File: src/rtl/lcd1602_bus_responder.sv
// lcd1602_bus_responder: HD44780 bus responder mirroring DDRAM; `LCD_BUSY_READ_EN adds busy/data read-back
module lcd1602_bus_responder #(
    parameter int          NUM_COLS    = 16,
    parameter logic [7:0]  BLANK_CHAR  = 8'h20,
    parameter int          SYNC_STAGES = 2
) (
    input  logic       clk,
    input  logic       reset,
    input  logic       lcd_rs,
    input  logic       lcd_rw,
    input  logic       lcd_en,
    input  logic [7:0] lcd_data,
    input  logic [4:0] rd_addr,
    output logic [7:0] rd_char,
    output logic [6:0] addr_counter,
    output logic       entry_inc,
    output logic       display_on,
    output logic       cursor_on,
    output logic       blink_on,
    output logic       busy,
    output logic       cmd_strobe,
    output logic       overrun,
    output logic       bad_addr
`ifdef LCD_BUSY_READ_EN
    ,
    output logic [7:0] lcd_dout,
    output logic       lcd_dout_oe
`endif
);
    typedef enum logic [1:0] {IDLE, EXEC, CLEAR} state_t;
    localparam logic [4:0] LAST = 5'(2 * NUM_COLS - 1);

    state_t                 r_state;
    logic [SYNC_STAGES-1:0] r_sync;
    logic                   r_hist;
    logic [7:0]             r_mem [0:2*NUM_COLS-1];
    logic [4:0]             r_idx;
    logic                   r_rs;
    logic [7:0]             r_data;
    logic                   w_fall, w_take, w_ovr, w_ac_ok;
    logic [4:0]             w_wr_idx;

    // HD44780 AC stepping: the two 16-char lines wrap into each other
    function automatic logic [6:0] f_step(input logic [6:0] ac, input logic up);
        return up ? (ac == 7'h0F ? 7'h40 : ac == 7'h4F ? 7'h00 : ac + 7'd1)
                  : (ac == 7'h00 ? 7'h4F : ac == 7'h40 ? 7'h0F : ac - 7'd1);
    endfunction

    assign w_fall   = r_hist & ~r_sync[SYNC_STAGES-1];
    assign w_wr_idx = {addr_counter[6], addr_counter[3:0]};
    assign w_ac_ok  = addr_counter[5:4] == 2'b00;
`ifdef LCD_BUSY_READ_EN
    logic r_rw, r_bf;
    assign w_take = w_fall && r_state == IDLE && !(lcd_rw && !lcd_rs);
    assign w_ovr  = w_fall && r_state != IDLE && !(lcd_rw && !lcd_rs);
`else
    assign w_take = w_fall && r_state == IDLE && !lcd_rw;
    assign w_ovr  = w_fall && r_state != IDLE && !lcd_rw;
`endif

    always_ff @(posedge clk) begin
        if (reset) begin
            r_sync       <= '0;
            r_hist       <= 1'b0;
            r_state      <= CLEAR;
            r_idx        <= '0;
            r_rs         <= 1'b0;
            r_data       <= '0;
            addr_counter <= '0;
            entry_inc    <= 1'b1;
            display_on   <= 1'b0;
            cursor_on    <= 1'b0;
            blink_on     <= 1'b0;
            busy         <= 1'b1;
            cmd_strobe   <= 1'b0;
            overrun      <= 1'b0;
            bad_addr     <= 1'b0;
            rd_char      <= BLANK_CHAR;
`ifdef LCD_BUSY_READ_EN
            r_rw         <= 1'b0;
            r_bf         <= 1'b0;
            lcd_dout     <= '0;
            lcd_dout_oe  <= 1'b0;
`endif
        end else begin
            r_sync     <= {r_sync[SYNC_STAGES-2:0], lcd_en};
            r_hist     <= r_sync[SYNC_STAGES-1];
            rd_char    <= r_mem[rd_addr];
            cmd_strobe <= 1'b0;
            if (w_ovr) overrun <= 1'b1;
`ifdef LCD_BUSY_READ_EN
            r_bf <= w_fall && lcd_rw && !lcd_rs;
            if (w_fall) lcd_dout_oe <= 1'b0;
            if (r_bf) begin
                lcd_dout    <= {busy, addr_counter};
                lcd_dout_oe <= 1'b1;
            end
`endif
            case (r_state)
                IDLE: if (w_take) begin
                    r_rs    <= lcd_rs;
                    r_data  <= lcd_data;
                    r_state <= EXEC;
`ifdef LCD_BUSY_READ_EN
                    r_rw    <= lcd_rw;
`endif
                end
                EXEC: begin
                    cmd_strobe <= 1'b1;
                    r_state    <= IDLE;
                    if (r_rs) begin
`ifdef LCD_BUSY_READ_EN
                        if (r_rw) begin
                            lcd_dout     <= r_mem[w_wr_idx];
                            lcd_dout_oe  <= 1'b1;
                            addr_counter <= f_step(addr_counter, entry_inc);
                        end else
`endif
                        if (w_ac_ok) begin
                            r_mem[w_wr_idx] <= r_data;
                            addr_counter    <= f_step(addr_counter, entry_inc);
                        end
                    end else if (r_data[7]) begin
                        addr_counter <= r_data[6:0];
                        if (r_data[5:4] != 2'b00) bad_addr <= 1'b1;
                    end else if (r_data[6:5] == 2'b00) begin
                        if (r_data[4]) begin
                            if (!r_data[3]) addr_counter <= f_step(addr_counter, r_data[2]);
                        end else if (r_data[3]) {display_on, cursor_on, blink_on} <= r_data[2:0];
                        else if (r_data[2]) entry_inc <= r_data[1];
                        else if (r_data[1]) addr_counter <= '0;
                        else if (r_data[0]) begin
                            addr_counter <= '0;
                            entry_inc    <= 1'b1;
                            r_idx        <= '0;
                            busy         <= 1'b1;
                            r_state      <= CLEAR;
                        end
                    end
                end
                CLEAR: begin
                    r_mem[r_idx] <= BLANK_CHAR;
                    r_idx        <= r_idx + 5'd1;
                    if (r_idx == LAST) begin
                        r_state <= IDLE;
                        busy    <= 1'b0;
                    end
                end
                default: r_state <= IDLE;
            endcase
        end
    end
endmodule

File: config.mk
export PLATFORM = ihp-sg13g2
export DESIGN_NAME = lcd1602_bus_responder
export DESIGN_NICKNAME = d
export VERILOG_FILES = /design/src/rtl/lcd1602_bus_responder.sv
export SDC_FILE = /design/constraint.sdc
export NUM_CORES = 1
export LEC_CHECK = 0
export ABC_AREA = 1
export ABC_CLOCK_PERIOD_IN_PS = 1800
export BUFFER_PORTS_ARGS = -buffer_cell sg13g2_buf_2
export CAP_MARGIN = 20
export CORE_MARGIN = 20
export CORE_UTILIZATION = 35
export CTS_CLUSTER_SIZE = 4
export DETAILED_ROUTE_END_ITERATION = 6
export PLACE_DENSITY = 0.55
export SLEW_MARGIN = 20
export SYNTH_ARGS = -nofsm -noshare
export SYNTH_HDL_FRONTEND = slang
export SYNTH_SLANG_ARGS = --single-unit
File: constraint.sdc
create_clock -name clk -period 1.8 [get_ports clk]
set_input_delay 0.18 -clock clk [delete_from_list [all_inputs] [get_ports clk]]
set_output_delay 0.18 -clock clk [all_outputs]
set_load 0.02 [all_outputs]
After elaboration in Yosys (flattened, before gate mapping)
Memories as Yosys holds them, arrays and structs flattened. A register that Yosys moved wholly into a read port is not among the register bits.
Cells that the tools add are included.
W data, S select, Z words.
{"block": "classes", "n_addsub": 3, "eq_ne": 20, "muxes": 59, "n_bitwise": 6, "n_reduce_logical": 24}
{"operator": "$mux W7", "n": 16}
{"operator": "$mux W5", "n": 9}
{"operator": "$mux W1", "n": 20}
{"operator": "$mux W2", "n": 10}
{"operator": "$ne A2 B2 Y1 const B", "n": 10}
{"operator": "$eq A7 B7 Y1 const B", "n": 2}
{"operator": "$reduce_and A6 Y1", "n": 2}
{"operator": "$pmux W5 S2", "n": 1}
{"operator": "$reduce_and A10 Y1", "n": 1}
{"operator": "$reduce_and A9 Y1", "n": 1}
{"operator": "$mux W8", "n": 1}
{"operator": "$reduce_and A8 Y1", "n": 1}
{"operator": "$reduce_bool A2 Y1", "n": 4}
{"operator": "$reduce_or A8 Y1", "n": 1}
{"operator": "$add A7 B1 Y7 const B", "n": 1}
{"operator": "$eq A7 B4 Y1 const B", "n": 1}
{"operator": "$logic_not A7 Y1", "n": 1}
{"operator": "$sub A7 B1 Y7 const B", "n": 1}
{"operator": "$logic_not A2 Y1", "n": 3}
{"operator": "$pmux W2 S3", "n": 1}
{"operator": "$add A5 B1 Y5 const B", "n": 1}
{"operator": "$eq A5 B5 Y1 const B", "n": 1}
{"operator": "$not A1 Y1", "n": 5}
{"operator": "$reduce_bool A5 Y1", "n": 1}
{"operator": "12 further kinds", "n": 17}
{"block": "word_totals", "register_bits": 34, "ramBits": 256, "in_bits": 18, "output_inout_bits": 23, "elab_cells": 128, "memories": 1}
{"memory": "r_mem", "depth": 32, "width": 8, "read_ports": 1, "rd_clocked_by_memory_dff": 1, "write_ports": 1, "line": "36", "source": "logic [7:0] r_mem [0:2*NUM_COLS-1];"}

Logic depth before layout (Yosys ltp)
Gate-level depths: netlist of run 1.
{"block": "depth", "depth_word": 9, "ltp_mapped": 14, "mapped_depth_nobuf": 11}

Worst setup path before layout of run 1
Ideal clock, no wire load.
{"block": "synth_timing", "path_kind": "reg2reg", "start": "register r_state[1]", "end": "memory r_mem[24][5]", "setup_time_ns": 0.130, "t_arrival_ns": 1.205, "required_time_ns": 1.670, "setup_slack_ns": 0.465, "path_stages_with_launch": 13, "path_buffers": 4, "synth_period_minus_slack_ns": 1.335, "path_cell_list": "dfrbpq_1 > inv_2 > nor2_2 > nand2_2 > buf_8 > buf_8 > o21ai_1 > nand2_1 > nor2_1 > buf_4 > nand2_2 > buf_8 > o21ai_1"}
{"block": "synth_between", "elab_chain_len": 6, "elab_cells_between_ends": 12, "cone_classes": "eq/ne (2); mux (9); reduce/logical (1)"}
{"element": "from (decl)", "line": "33", "source": "state_t r_state;"}
{"element": "from (signal assigned)", "line": "65", "source": "r_state <= CLEAR;"}
{"element": "from (signal assigned)", "line": "103", "source": "r_state <= EXEC;"}
{"element": "from (signal assigned)", "line": "110", "source": "r_state <= IDLE;"}
{"element": "$eq A2 B2 Y1", "line": "99", "source": "case (r_state)"}
{"element": "$mux W1", "line": "99"}
{"element": "$mux W1", "line": "62", "source": "if (reset) begin"}
{"element": "$mux W1 (implied by the code)", "line": "142", "source": "r_mem[r_idx] <= BLANK_CHAR;"}
{"element": "$reduce_or A8 Y1 (no line)"}
{"element": "$mux W8 (no line) (tied with other cells)"}
{"element": "to (decl)", "line": "36"}
Parallel ways exist; a longest one is shown, timed or not.

Worst setup path after layout of run 1
{"block": "layout_timing", "start": "input port reset", "end": "memory r_mem[19][2]"}
{"block": "layout_between", "elab_chain_len": 4, "elab_cells_between_ends": 8, "cone_classes": "mux (7); reduce/logical (1)"}
{"element": "from (decl)", "line": "8", "source": "input logic reset,"}
{"element": "$mux W1", "line": "62"}
{"element": "$mux W1 (implied by the code)", "line": "142"}
{"element": "$reduce_or A8 Y1 (no line)"}
{"element": "$mux W8 (no line) (tied with other cells)"}
Parallel ways exist; a longest one is shown, timed or not.

==> flow_summary.ini, run 1 <==
[sta]
fmax_mhz = 597
finalSetupViolCount = 0
fin_crit_ns = 1.67
rsz0062_at_grt = false
finalClockSkew_ns = 0.0130
hold_viol_final = 0
whs_ns = 0.0729
final.period_utilization_pct = 93.0
fanout_violations = 1
worst_pin_slew_ns = 0.389
tns_ns = 0
slew_headroom_pct = 84.5
drv_slew = 0

[floorplanning]
num_tap_cells = 0
num_rows = 72
fp.dieW_um = 319
io_pins = 41
die_area_sq_um = 101000
start_util_pct = 35.8
core_area_sq_um = 75800
chipHeight_um = 319

[clock_network]
clk_pin_slew_ns = 0.02
clkLatencyLatePin_ns = 0.32
clockRootBuffer = buf_16
cts_tree = built
clock_sinks = 298
cts_buffers = 92
cts_max_level = 4
cts_buffer_depth = 3

[layout]
drive_gt1_share_pct = 10.7
post-route-util_pct = 45.9
diodes = 0
finalInstanceArea_sq_um = 34700
nets = 2333
mostFrequentLayoutCell = nand2_1
area_growth_pct = 27.9
nFillCells = 4585
seq_area_sq_um = 14600
multi_input_area_sq_um = 10800
layout_common_cells = nand2_1 (495), o21ai_1 (300), dfrbpq_1 (298), tiehi (298), nand3_1 (177)

[setup_path]
crit_family = buffers and inverters
end_kind = flop
slowest_delay_ns = 0.36
crit_top_cell = nand2_2
timing.rr.start = r_state[1]
crit_arrival_ns = 1.85
crit_slowest_cell = dlygate4sd3_1
crit_cells = 13
cp.buffers_inverters = 6
crit_path_start = reset
r2r_cells = 12
crit_chain = dlygate4sd3_1 -> buf_2 -> inv_1 -> nand2_2 -> buf_2 -> nand2_2 -> o21ai_1 -> inv_1 -> nand2_2 -> nor2_2 -> nand2_2 -> buf_2 -> o21ai_1
required_ns = 1.97
crit_type = primary input to flop
worstPathMaxFanout = 8
cp-start-kind = primary input

[placed_design]
port_buffers = 40
dp_hpwl_um = 43700
place_area_sq_um = 30200
finalWeightedCongestion = 0.484

[power]
p_total_mw = 20.6
p_per_area_nw_per_um2 = 593
max-vdd-ir-drop_v = 0.0112
p_leak_nw = 2760

[global_route]
grt_pass1_wl_um = 90700
grt_max_degree = 17
first_global_vias = 13317
grt.total_usage_pct = 7.62
grt_overflow_total = 0
antenna_found_initial = 0

[drt]
wl_um = 58900
dr.pass1.iters = 5
viasPerCell = 5.57
vias = 12912
drtIter0Drc = 546
drc_errors = 0
drtAntennaViolNets = 0
wire_per_inst_um = 25.4

[run_status]
outcome = complete, but fails checks
violations = max-fanout violations

[synthesis]
syn_area_per_cell_sq_um = 15.2
syn_area_sq_um = 27200
ys_top_cells_by_area = dfrbpq_1 (54%), nand2_1 (13%), o21ai_1 (10%)
synth_top_area_cell = dfrbpq_1
yosysUniqueCellTypes = 23
synth_top_area_share_pct = 53.8
syn_inst = 1785
yosysWarnings = 1
synth-seq-area-share_pct = 53.8
ys_seq_elements = 298

[min_path]
hp-class = primary input to flop
hold_depth = 3
hold_start = lcd_data[4]

[job]
drv_cap = 0
## kinds of logic after synthesis
family,after synthesis,synth area share [%]
other cells,1,0.0267
simple gates,924,27.7
buf+inv,205,6.49
flops,298,53.8
compound gates,355,11.9
xor+xnor,2,0.107
## metrics by stage
stage / std cells / worst slack, ns
detailed placement: 2215 / 0.132
global placement: 2215 / 0.192
finish: 2319 / 0.126
floorplan: 2082 / 0.465
global route: 2319 / 0.0244
CTS: 2316 / 0.0966
## metal layers
layer / GRT usage (%) / wire, um / vias up
Metal5: 0 / 0 / -
Metal4: 0 / 962 / 0
Metal3: 13.0 / 27400 / 184
Metal2: 18.0 / 30500 / 5872
Metal1: - / - / 6856
## where the power goes
group          total [mW]  internal, mW  switching [mW]
sequential           9.23          9.18          0.0486
clock                10.6          7.79            2.85
combinational       0.723         0.249           0.474
total                20.6          17.2            3.37
## layout make-up
type / instances / area share [%]
sequential: 298 / 42.0
multi-input combinational: 1281 / 31.1
clock buffer: 97 / 12.7
timing repair buffer: 265 / 6.75
tie: 298 / 6.23
inverter: 79 / 1.25
clock inverter: 1 / 0.0209
## cell usage after synthesis, drive strengths merged
library cell,count
nand2,535
o21ai,300
dfrbpq,298
nand3,177
buf,126
nand2b,82
inv,79
nor2,74
a21oi,54
nand3b,22
nor2b,18
nor3,15
xnor2,2
a22oi,1
nand4,1
tiehi,1
## worst register-to-register path: cells and delay by family (launching register included)
family	cells	stage delay (ns)
AOI/OAI and AO/OA	2	0.23
buffers and inverters	4	0.42
and+or+nand+nor	6	0.57
DFF	1	0.21
## sequential cells by signal, indices dropped and copies added (netlist names), 2 cells and up
register	flops
r_idx	5
r_state	2
r_sync	2
r_data	8
r_mem	256
rd_char	8
addr_counter	7
## timing repair
action	CTS	global route
hold endpoints to repair	3	0
gates resized for setup	0	10
setup buffers	0	3
hold buffers	3	0
setup endpoints to repair	0	58
## worst paths after layout
| check | slack, ns | end |
|---|---|---|
| worst min-delay path | 0.07 | r_data[4] |
| worst max register to register | 0.21 | r_mem[19][2] |
| worst min register to register | 0.26 | r_sync[1] |
| worst max-delay path | 0.13 | r_mem[19][2] |
No activity file was read; power rests on OpenSTA's default activity.
==> inputs of run 2 (changes only) <==
--- a/config.mk
+++ b/config.mk
@@ -6,7 +6,7 @@
 export NUM_CORES = 1
 export LEC_CHECK = 0
 export ABC_AREA = 1
-export ABC_CLOCK_PERIOD_IN_PS = 1800
+export ABC_CLOCK_PERIOD_IN_PS = 1720
 export BUFFER_PORTS_ARGS = -buffer_cell sg13g2_buf_2
 export CAP_MARGIN = 20
 export CORE_MARGIN = 20
==> constraint.sdc (replaced) <==
create_clock -name clk -period 1.72 [get_ports clk]
set_input_delay 0.172 -clock clk [delete_from_list [all_inputs] [get_ports clk]]
set_output_delay 0.172 -clock clk [all_outputs]
set_load 0.02 [all_outputs]
==> run 2 against run 1 <==
Net effect: the run still ends with max-fanout violations unresolved; global-route usage is essentially flat; sequential share of layout area shrank 0.31 points; clock skew shrank 0.0049 ns; utilization grew 0.34 points; critical endpoint is now r_mem[21][1]; setup slack gained 0.037 ns.
==> flow_summary.ini, run 2 (synthesis results as in run 1) <==
[run_status]
outcome = complete, but fails checks
violations = max-fanout violations

[layout]
seq_area_sq_um = 14600
diodes = 0
drive_gt1_share_pct = 11.5
mostFrequentLayoutCell = nand2_1
largest_reg_flops = 256
layout_common_cells = nand2_1 (495), o21ai_1 (300), dfrbpq_1 (298), tiehi (298), nand3_1 (177)
reg.largest.list = r_mem: 256 flops, r_data: 8 flops, rd_char: 8 flops
nets = 2346
nFillCells = 4600
regMostFlops = r_mem
multi_input_area_sq_um = 10800
area_growth_pct = 28.9

[setup_path]
end_kind = flop
required_ns = 1.91
cp-start-kind = flop
worstPathMaxFanout = 8
rrSetupSlack_ns = 0.16
crit_type = flop to flop
crit_arrival_ns = 1.75

[floorplanning]
num_rows = 72
start_util_pct = 35.8
io_pins = 41
core_area_sq_um = 75800
fp.dieW_um = 319
die_area_sq_um = 101000
num_tap_cells = 0
chipHeight_um = 319

[global_route]
grt_pass1_wl_um = 90400
antenna_found_initial = 0
grt_max_degree = 17
grt_overflow_total = 0
first_global_vias = 13135
grt.total_usage_pct = 7.61

[drt]
drtIter0Drc = 511
dr.pass1.iters = 4
wl_metal4_um = 938
viasPerCell = 5.51
wl_metal2_um = 30800
wl_um = 58900
drtAntennaViolNets = 0
wl_metal3_um = 27200
vias = 12839
drc_errors = 0
wire_per_inst_um = 25.3

[power]
max-vdd-ir-drop_v = 0.0144
p_leak_nw = 2740
p_per_area_nw_per_um2 = 615

[placed_design]
finalWeightedCongestion = 0.481
dp_slack_ns = 0.0868
port_buffers = 40
dp_hpwl_um = 44200

[clock_network]
cts_buffer_depth = 3
clk_pin_slew_ns = 0.02
cts_max_level = 4
cts_buffers = 92
cts_tree = built
clock_sinks = 298
clkLatencyLatePin_ns = 0.32
clockRootBuffer = buf_16

[sta]
hold_viol_final = 0
finalClockSkew_ns = 0.00804
rsz0062_at_grt = false
layout_setup_ws_ns = 0.162
fanout_violations = 1
drv_slew = 0
finalSetupViolCount = 0
slew_headroom_pct = 81.4
tns_ns = 0
fin_crit_ns = 1.56
worst_pin_slew_ns = 0.467
final.period_utilization_pct = 90.6
fmax_mhz = 642

[job]
drv_cap = 0

[min_path]
hp-class = primary input to flop
run 2: cell types whose count changed in the layout (fill, tap and decap cells not counted), sizes merged:
cell,delta
dlygate4sd3,-2
buf,+15
run 2: path summary, 6_finish.rpt:
check | start | to | cells after the start
setup / recovery | r_state[1] | r_mem[21][1] | 11
hold / removal | lcd_data[0] | r_data[0] | 3
hold reg to reg | r_sync[0] | r_sync[1] | 1
setup reg to reg | r_state[1] | r_mem[21][1] | 11
run 2: worst max-delay path: stages (launching register included):
cell and delay (ns):
dfrbpq_1 0.21, inv_2 0.04, nor2_2 0.06, nand2_2 0.06, buf_4 0.10, o21ai_1 0.22, nand2_2 0.12, nor2_2 0.19
nand2_2 0.20, buf_4 0.14, nand2_1 0.04, o21ai_1 0.05
run 2: routing by layer:
| metal | vias to the layer above | track usage [%] | part of all wire, % |
|---|---|---|---|
| Metal2 | 5792 | 18.0 | 52 |
| Metal3 | 155 | 12.9 | 46 |
| Metal4 | 0 | 0 | 1.6 |
| Metal5 | - | 0 | 0 |
| Metal1 | 6892 | - | - |
run 2: what timing repair did:
action,CTS,global route
hold endpoints to repair,1,0
gates resized for setup,0,3
setup endpoints to repair,0,29
hold buffers,1,0
setup buffers,0,3
run 2: cell type report:
class | count | area share, %
multi-input combinational | 1281 | 30.9
clock buffer | 97 | 12.6
inverter | 79 | 1.24
timing repair buffer | 278 | 7.42
tie | 298 | 6.18
clock inverter | 1 | 0.0207
sequential | 298 | 41.7
run 2: per-stage QoR:
step / hold WS, ns / util, % / instances / cell area (sq um) / power [mW]
detailed placement: 0.258 / 40.2 / 2230 / 30500 / 10.5
global route: 0.0304 / 46.2 / 2332 / 35000 / 22.1
finish: 0.0651 / 46.2 / 2332 / 35000 / 21.5
global placement: 0.255 / 40.2 / 2230 / 30500 / 10.5
CTS: 0.0180 / 46.1 / 2329 / 34900 / 21.6
floorplan: 0.246 / - / 2082 / 29300 / 10.2
run 2: where the power goes:
part | internal, mW | switching [mW] | total (mW)
Sequential | 9.60 | 0.0505 | 9.65
Combinational | 0.280 | 0.502 | 0.782
Clock | 8.15 | 2.95 | 11.1
Total | 18.0 | 3.50 | 21.5
